==> src/rtl/active_list_pkg.sv <==
// rtl/active_list_pkg.sv - shared types and sizing for the core active list
package active_list_pkg;

  localparam int ACTIVE_LIST_DEPTH = 32;
  localparam int ACTIVE_LIST_IDXW  = $clog2(ACTIVE_LIST_DEPTH);

  typedef logic [ACTIVE_LIST_IDXW-1:0] active_list_idx_t;

  // Status bits first so the valid/done/mispredict trio sits together at the top
  typedef struct packed {
    logic        valid;
    logic        done;
    logic        mispredict;
    logic        is_branch;
    logic        uses_rw;
    logic [4:0]  rw_addr;
    logic [31:0] pc;
  } active_list_entry_t;

endpackage

==> src/rtl/active_list_if.sv <==
// rtl/active_list_if.sv - dispatch/execute/commit signal bundle for the active list
interface active_list_if import active_list_pkg::*; #(
  parameter int DEPTH = ACTIVE_LIST_DEPTH
) ();

  localparam int IDXW = $clog2(DEPTH);

  logic            alloc_valid;
  logic            alloc_ready;
  logic [31:0]     alloc_pc;
  logic            alloc_uses_rw;
  logic [4:0]      alloc_rw_addr;
  logic            alloc_is_branch;
  logic [IDXW-1:0] alloc_index;

  logic            complete_valid;
  logic [IDXW-1:0] complete_index;
  logic            complete_mispredict;

  logic            retire_valid;
  logic [IDXW-1:0] retire_index;
  logic [31:0]     retire_pc;
  logic            retire_uses_rw;
  logic [4:0]      retire_rw_addr;

  logic            flush_o;
  logic            flush_i;
  logic [IDXW:0]   count;

  // Pipeline side: dispatch, execute units and exception logic
  modport master (
    output alloc_valid, alloc_pc, alloc_uses_rw, alloc_rw_addr, alloc_is_branch,
    output complete_valid, complete_index, complete_mispredict, flush_i,
    input  alloc_ready, alloc_index, retire_valid, retire_index, retire_pc,
    input  retire_uses_rw, retire_rw_addr, flush_o, count
  );

  // Active list side
  modport slave (
    input  alloc_valid, alloc_pc, alloc_uses_rw, alloc_rw_addr, alloc_is_branch,
    input  complete_valid, complete_index, complete_mispredict, flush_i,
    output alloc_ready, alloc_index, retire_valid, retire_index, retire_pc,
    output retire_uses_rw, retire_rw_addr, flush_o, count
  );

endinterface

==> src/rtl/active_list.sv <==
// rtl/active_list.sv - in-order active list (reorder buffer) with in-order retire and flush
module active_list import active_list_pkg::*; #(
  parameter int DEPTH = ACTIVE_LIST_DEPTH
) (
  input logic         clk,
  input logic         rst_n,
  active_list_if.slave al
);

  localparam int IDXW = $clog2(DEPTH);
  localparam logic [IDXW:0] FULL = (IDXW+1)'(DEPTH);

  active_list_entry_t entries [DEPTH];
  logic [IDXW-1:0]    head;
  logic [IDXW-1:0]    tail;
  logic [IDXW:0]      cnt;

  active_list_entry_t head_e;
  logic               do_alloc;
  logic               do_retire;
  logic               do_flush;

  // Handshake decode and commit outputs, all from registered state plus this cycle's inputs
  always_comb begin
    head_e    = entries[head];
    do_retire = head_e.valid && head_e.done && !al.flush_i;
    do_flush  = al.flush_i || (do_retire && head_e.mispredict);

    // Occupancy before this cycle's retire: a full list stays blocked while it retires
    al.alloc_ready = (cnt < FULL) && !do_flush;
    do_alloc       = al.alloc_valid && al.alloc_ready;
    al.alloc_index = tail;

    al.retire_valid   = do_retire;
    al.retire_index   = head;
    al.retire_pc      = do_retire ? head_e.pc      : 32'd0;
    al.retire_uses_rw = do_retire ? head_e.uses_rw : 1'b0;
    al.retire_rw_addr = do_retire ? head_e.rw_addr : 5'd0;
    al.flush_o        = do_retire && head_e.mispredict;
    al.count          = cnt;
  end

  // Entry array, head/tail pointers and occupancy counter
  always_ff @(posedge clk or negedge rst_n) begin
    if (!rst_n) begin
      head <= '0;
      tail <= '0;
      cnt  <= '0;
      for (int i = 0; i < DEPTH; i++) entries[i] <= '0;
    end else if (do_flush) begin
      // Everything in flight is discarded, including this cycle's alloc and complete
      head <= '0;
      tail <= '0;
      cnt  <= '0;
      for (int i = 0; i < DEPTH; i++) entries[i].valid <= 1'b0;
    end else begin
      if (al.complete_valid && entries[al.complete_index].valid) begin
        entries[al.complete_index].done       <= 1'b1;
        entries[al.complete_index].mispredict <= al.complete_mispredict &&
                                                 entries[al.complete_index].is_branch;
      end
      if (do_retire) begin
        entries[head].valid <= 1'b0;
        head                <= head + 1'b1;
      end
      if (do_alloc) begin
        entries[tail] <= '{valid: 1'b1, done: 1'b0, mispredict: 1'b0,
                           is_branch: al.alloc_is_branch, uses_rw: al.alloc_uses_rw,
                           rw_addr: al.alloc_rw_addr, pc: al.alloc_pc};
        tail <= tail + 1'b1;
      end
      case ({do_alloc, do_retire})
        2'b10:   cnt <= cnt + 1'b1;
        2'b01:   cnt <= cnt - 1'b1;
        default: cnt <= cnt;
      endcase
    end
  end

endmodule

==> src/flat_wrapper.sv <==
// flat-port wrapper written by rule: the top's interface ports become plain ports
module active_list_flat import active_list_pkg::*;
#(
  parameter int DEPTH = ACTIVE_LIST_DEPTH
)
  (clk, rst_n, al_alloc_valid, al_alloc_pc, al_alloc_uses_rw, al_alloc_rw_addr, al_alloc_is_branch, al_complete_valid, al_complete_index, al_complete_mispredict, al_flush_i, al_alloc_ready, al_alloc_index, al_retire_valid, al_retire_index, al_retire_pc, al_retire_uses_rw, al_retire_rw_addr, al_flush_o, al_count);
  active_list_if #(.DEPTH(DEPTH)) al_i ();
  input logic clk;
  input logic rst_n;
  input wire logic [$bits(al_i.alloc_valid)-1:0] al_alloc_valid;
  input wire logic [$bits(al_i.alloc_pc)-1:0] al_alloc_pc;
  input wire logic [$bits(al_i.alloc_uses_rw)-1:0] al_alloc_uses_rw;
  input wire logic [$bits(al_i.alloc_rw_addr)-1:0] al_alloc_rw_addr;
  input wire logic [$bits(al_i.alloc_is_branch)-1:0] al_alloc_is_branch;
  input wire logic [$bits(al_i.complete_valid)-1:0] al_complete_valid;
  input wire logic [$bits(al_i.complete_index)-1:0] al_complete_index;
  input wire logic [$bits(al_i.complete_mispredict)-1:0] al_complete_mispredict;
  input wire logic [$bits(al_i.flush_i)-1:0] al_flush_i;
  output wire logic [$bits(al_i.alloc_ready)-1:0] al_alloc_ready;
  output wire logic [$bits(al_i.alloc_index)-1:0] al_alloc_index;
  output wire logic [$bits(al_i.retire_valid)-1:0] al_retire_valid;
  output wire logic [$bits(al_i.retire_index)-1:0] al_retire_index;
  output wire logic [$bits(al_i.retire_pc)-1:0] al_retire_pc;
  output wire logic [$bits(al_i.retire_uses_rw)-1:0] al_retire_uses_rw;
  output wire logic [$bits(al_i.retire_rw_addr)-1:0] al_retire_rw_addr;
  output wire logic [$bits(al_i.flush_o)-1:0] al_flush_o;
  output wire logic [$bits(al_i.count)-1:0] al_count;
  assign al_i.alloc_valid = al_alloc_valid;
  assign al_i.alloc_pc = al_alloc_pc;
  assign al_i.alloc_uses_rw = al_alloc_uses_rw;
  assign al_i.alloc_rw_addr = al_alloc_rw_addr;
  assign al_i.alloc_is_branch = al_alloc_is_branch;
  assign al_i.complete_valid = al_complete_valid;
  assign al_i.complete_index = al_complete_index;
  assign al_i.complete_mispredict = al_complete_mispredict;
  assign al_i.flush_i = al_flush_i;
  assign al_alloc_ready = al_i.alloc_ready;
  assign al_alloc_index = al_i.alloc_index;
  assign al_retire_valid = al_i.retire_valid;
  assign al_retire_index = al_i.retire_index;
  assign al_retire_pc = al_i.retire_pc;
  assign al_retire_uses_rw = al_i.retire_uses_rw;
  assign al_retire_rw_addr = al_i.retire_rw_addr;
  assign al_flush_o = al_i.flush_o;
  assign al_count = al_i.count;
  active_list #(.DEPTH(DEPTH)) u_core (.clk(clk), .rst_n(rst_n), .al(al_i));
endmodule
==> config.mk <==
export PLATFORM = ihp-sg13g2
export DESIGN_NAME = active_list_flat
export DESIGN_NICKNAME = d
export VERILOG_FILES = /design/src/rtl/active_list_pkg.sv /design/src/rtl/active_list_if.sv /design/src/rtl/active_list.sv /design/src/flat_wrapper.sv
export SDC_FILE = /design/constraint.sdc
export NUM_CORES = 2
export LEC_CHECK = 0
export BUFFER_PORTS_ARGS = -buffer_cell sg13g2_buf_2
export CAP_MARGIN = 10
export CORE_MARGIN = 30
export CORE_UTILIZATION = 66
export DETAILED_ROUTE_END_ITERATION = 7
export GPL_ROUTABILITY_DRIVEN = 0
export HOLD_SLACK_MARGIN = 0.06
export PLACE_DENSITY = 0.87
export SYNTH_ARGS = -nofsm -noshare
export SYNTH_HDL_FRONTEND = slang
export SYNTH_SLANG_ARGS = --single-unit
==> constraint.sdc <==
create_clock -name clk -period 6.1 [get_ports clk]
set_clock_uncertainty 0.2 [all_clocks]
set_input_delay 0.61 -clock clk [delete_from_list [all_inputs] [get_ports clk]]
set_output_delay 0.61 -clock clk [all_outputs]
set_load 0.01 [all_outputs]
# Word-level counts from Yosys, hierarchy flattened
# Cells that the tools add are included.
# totals
reg_bits,1360
word_cells,323
# classes
n_addsub,4
order_cmp,7
n_eq_ne,2
muxes,64
bitwise_logic,3
reduce_logical,16
# op_table
operator,count
1344-bit two-way mux,5
1344-bit bitwise mux,4
42-bit demux with 5-bit select,4
42-bit binary-select mux with 5-bit select,2
42-bit two-way mux,6
41-bit two-way mux,1
40-bit two-way mux,1
1-bit two-way mux,33
32-bit two-way mux,1
5-bit two-way mux,5
6-bit greater-or-equal comparator (second input constant),3
6-bit by 1-bit < comparator with 1-bit output (second input constant),3
5-bit NOT with 6-bit output,3
6-bit case mux with 2 select lines,1
5-bit by 1-bit adder with 5-bit output (second input constant),2
1-bit logical AND,10
6-bit by 1-bit adder with 6-bit output (second input constant),1
6-bit < comparator (second input constant),1
6-bit two-way mux,1
6-bit by 1-bit subtractor with 6-bit output (second input constant),1
2-bit nonzero test,2
3-bit nonzero test,1
2-bit by 1-bit equality test with 1-bit output (second input constant),1
2-bit equality test (second input constant),1
other kinds (2),3

# Logic depth before layout (Yosys ltp)
# logic_depth
ltp_word,15
ltp_mapped,19
depth_no_buf,10

# Worst setup path before layout
# No wires, ideal clock.
# synth_timing
kind,register to output
start,"reg u_core.head[0], in the netlist u_core.al.retire_index[0]"
end,out al_retire_pc[4]
t_arrival_ns,1.632
required_time_ns,5.290
slack_ns,3.658
stages_incl_launch_ff,10
path_cell_list,dfrbpq_1 buf_8 buf_2 buf_2 buf_2 buf_1 mux4_1 a22oi_1 nand4_1 nor2b_1
# synth_between
elab_chain_len,7
# synth_rtl
item,line,rtl
from (decl),active_list.sv:14,logic [IDXW-1:0] head;
from (signal assigned),active_list.sv:64,head <= head + 1'b1;
5-bit NOT with 6-bit output (implied by the code) *,active_list.sv:25,head_e = entries[head];
42-bit binary-select mux with 5-bit select *,active_list.sv:25,
42-bit two-way mux (implied by the code) * (2 in series),active_list.sv:25,
1-bit logical AND (2 in series),active_list.sv:26,do_retire = head_e.valid && head_e.done && !al.flush_i;
32-bit two-way mux *,active_list.sv:36,al.retire_pc = do_retire ? head_e.pc : 32'd0;
to (decl),flat_wrapper.sv:23,output wire logic [$bits(al_i.retire_pc)-1:0] al_retire_pc;
# Mark *: on every way between the ends. The rest lies on a longest branch, timed or not. The select of a mux whose other input is x is not followed.

# Worst setup path in the final report
# layout_timing
start,"reg u_core.head[0], in the netlist u_core.al.retire_index[0]"
end,out al_retire_pc[7]
# The elaborated chain is that of the path after synthesis.

==> results.py <==
metrics = {
    "run_status": {
        "run_status": "finished, violations left",
        "failed_checks": "fanout limit",
    },
    "drt": {
        "drc": 0,
        "detail_route.wirelength_um": 255000,
        "wire_per_inst_um": 52.0,
        "drt_first_iter_violations": 3298,
        "vias": 41200,
        "dr.pass1.iters": 5,
        "per_cell_via_count_in_the_routed_design": 8.40,
        "detail-route-antenna-nets": 0,
    },
    "power": {
        "ir_drop_uv": 2300,
        "power_frac_seq": 0.585,
        "clock_power_share": 0.381,
        "total_internal_power_w": 0.0183,
        "combPwrFrac": 0.034,
        "leakagePower_nw": 4240,
        "p_sw_w": 0.00330,
        "power_per_cell_area_mw_per_mm2": 170,
        "swShare": 0.153,
    },
    "worst_setup_path": {
        "reg2reg_depth": 13,
        "top_fanout_value_on_the_critical_path": 8,
        "setup.worst_path.end": "al_retire_pc[7]",
        "worst_endpoint_required_time_ns": 5.29,
        "critical_path.startpoint": "u_core.al.retire_index[0]",
        "criticalPathCategory": "reg -> out",
        "critical_path.reg2reg.endpoint": "u_core.entries[381]",
        "crit-reg2reg-launch": "u_core.al.retire_index[1]",
        "crit_path_top_delay_cell": "buf_1",
        "critical_path.cell_chain": "buf_1 > buf_1 > buf_2 > buf_1 > buf_1 > buf_1 > buf_1 > mux4_1 > a22oi_1 > nand4_1 > nor2b_1 > buf_2",
        "crit_path_largest_cell_delay_ns": 0.41,
        "cp_data_arrival_time_ns": 3.99,
        "path_common_cell": "buf_1",
        "r2r_setup_slack_ns": 1.78,
        "cp_num_cells": 12,
        "path_delay_family": "buffers and inverters",
        "endpoint_class_of_the_critical_path": "primary output",
        "cp_num_buf_inv": 8,
        "critPathLaunchType": "flip-flop",
    },
    "clocking": {
        "clk_latency_ns": 0.43,
        "cts_tree": "built",
        "h-tree-depth": 5,
        "clkTransAtPathRegs_ns": 0.03,
        "post_cts_hold_buffer_count": 0,
        "numClockSinks": 1360,
        "clockRootBuffer": "buf_16",
        "cts_buffers": 219,
        "ctsResizeCount": 0,
        "post-cts-setup-buffers": 0,
        "number_of_buffers_on_the_longest_clock_path": 4,
    },
    "die": {
        "floorplan.core_area_mm2": 0.177,
        "floorplan.initialDensity": 0.664,
        "die_x_um": 482,
        "rows": 111,
        "fp.dieArea_mm2": 0.232,
        "top_level_ports": 107,
        "die_height_um": 482,
        "n_tap_cell": 0,
    },
    "timing": {
        "post-route-period-util": 0.787,
        "achievable-frequency_mhz": 208,
        "final_hold_violating_endpoints": 0,
        "relSlewSlack": 0.573,
        "unrepaired_setup_endpoints_after_global_routing": "false",
        "timing_worst_slew_pin_value_ns": 1.07,
        "totalNegativeSetupSlack_ns": 0,
        "layout_setup_ws_ns": 1.30,
        "post-route-min-period_ns": 4.80,
        "finalMaxSlewViolations": 0,
        "final-setup-viol-count": 0,
        "fanout_violations": 1,
    },
    "yosys": {
        "synthDominantAreaCellType": "dfrbpq_1",
        "synth_largest_type_area_fraction": 0.567,
        "synth_top_cells_by_count": "dfrbpq_1, mux2_1, mux4_1, buf_1, a22oi_1",
        "synth_top_cells_by_area": "dfrbpq_1, mux2_1, mux4_1",
        "synthMostInstantiatedCell": "dfrbpq_1",
        "count_of_synthesis_stage_warnings_from_yosys": 1,
        "synth_nets": 4374,
        "dominantRegCellSynth": "dfrbpq_1",
        "synth_seq_cells": 1360,
        "synth_sequential_area_ratio": 0.567,
        "syn-cell-area_mm2": 0.117,
        "avgSynthCellArea_um2": 27.2,
        "post_synth_num_cell_types": 37,
        "syn_inst": 4324,
    },
    "cells_and_area": {
        "n_antenna_cell": 0,
        "fraction_of_layout_instances_using_a_drive_strength_above_1": 0.0719,
        "final_nets": 4949,
        "p_r_area_growth_vs_syn_pct": 8.34,
    },
    "worst_hold_path": {
        "hold_path_depth": 2,
        "worstHoldStart": "u_core.entries[1174]",
        "hold_path_class": "reg -> reg",
    },
    "global_route": {
        "grt_first_pass_wirelength_um": 368000,
        "vias_in_the_first_global_route": 42400,
        "grt.overflow.total": 0,
        "globalRouteTotalUtil": 0.138,
        "grt_antenna_before_repair": 0,
        "grt_start_max_net_pins": 17,
    },
    "placement": {
        "dp_hpwl_um": 174000,
        "port-buffer-count": 106,
        "place_worst_setup_slack_ns": 1.97,
    },
    "run": {
        "max_cap_viol_count": 0,
    },
}
-- metrics by stage --
stage / hold slack, ns / cells / utilization / cell area, µm² / total power [W]
5_1_grt: 0.0867 / 4907 / 0.719 / 127000 / 0.0219
3_5_place_dp: 0.0802 / 4678 / 0.661 / 117000 / 0.0134
4_1_cts: 0.0880 / 4907 / 0.719 / 127000 / 0.0215
2_1_floorplan: 0.0613 / 4324 / - / 117000 / 0.0131
6_report: 0.0933 / 4907 / 0.719 / 127000 / 0.0216
3_3_place_gp: 0.0743 / 4678 / 0.661 / 117000 / 0.0134
-- sequential cells by signal, indices dropped and copies added (netlist names) --
name and flops:
u_core.al.alloc_index 5, u_core.al.count 6, u_core.al.retire_index 5, u_core.entries 1344
-- final cells by class --
cell class | instances | area [µm²]
multi-input cells | 2402 | 43400
inverters | 24 | 138
clock buffers | 229 | 10400
fillers | 6077 | 49600
flip-flops and latches | 1360 | 66600
repair buffers | 892 | 6680
-- cell families (layout without fill, tap and decap cells) --
kind of cell | after synthesis | count (layout) | synth area share
AND/OR/NAND/NOR | 453 | 453 | 0.0350
flip-flops | 1360 | 1360 | 0.567
AO/OA/AOI/OAI | 313 | 313 | 0.0271
multiplexers | 1626 | 1626 | 0.306
buffers and inverters | 562 | 1145 | 0.0632
XOR/XNOR | 10 | 10 | 0.00124
-- worst min-delay path by stage --
stage / to
after floorplan: u_core.entries[1258]
after global placement: u_core.entries[166]
after detailed placement: u_core.entries[166]
after CTS: u_core.entries[1174]
after global routing: u_core.entries[508]
final: u_core.entries[1174]
-- tightest hold or removal path, cell delays in order, from the launching register on --
cell,delay [ns]
dfrbpq_1,0.18
a21oi_1,0.05
nor2_1,0.04
-- layer usage --
metal | up-vias | routed length, µm | GRT usage
Metal1 | 18500 | - | -
Metal2 | 20900 | 126000 | 0.333
Metal3 | 1774 | 114000 | 0.222
Metal4 | 70 | 13800 | 0.00841
Metal5 | - | 852 | 0.000804
-- layout by cell type (no fill, tap or decap), types with 3 or more instances in the layout --
master,count
nand4_1,62
and3_1,6
nand3_1,44
xnor2_1,8
nor4_1,4
buf_2,109
buf_16,229
dfrbpq_1,1360
nor3_1,15
mux2_1,1304
nor3_2,3
or2_1,12
and4_1,13
a221oi_1,4
mux4_1,322
a22oi_1,177
nand2_1,57
inv_1,22
nor2b_1,60
nor2_2,3
nand2b_1,27
a21oi_1,65
nand3b_1,4
o21ai_1,65
nor2b_2,3
and2_1,34
buf_1,782
nor2_1,102
-- power by group through the flow --
| stage | logic, W | registers, W | clock network (W) |
|---|---|---|---|
| finish | 0.000745 | 0.0127 | 0.00823 |
| floorplan | 0.000450 | 0.0127 | 0 |
| global placement | 0.000692 | 0.0127 | 0 |
| global route | 0.000790 | 0.0127 | 0.00848 |
| CTS | 0.000732 | 0.0127 | 0.00816 |
| detailed placement | 0.000713 | 0.0127 | 0 |
Note: power is estimated with default switching activity, not from simulation.
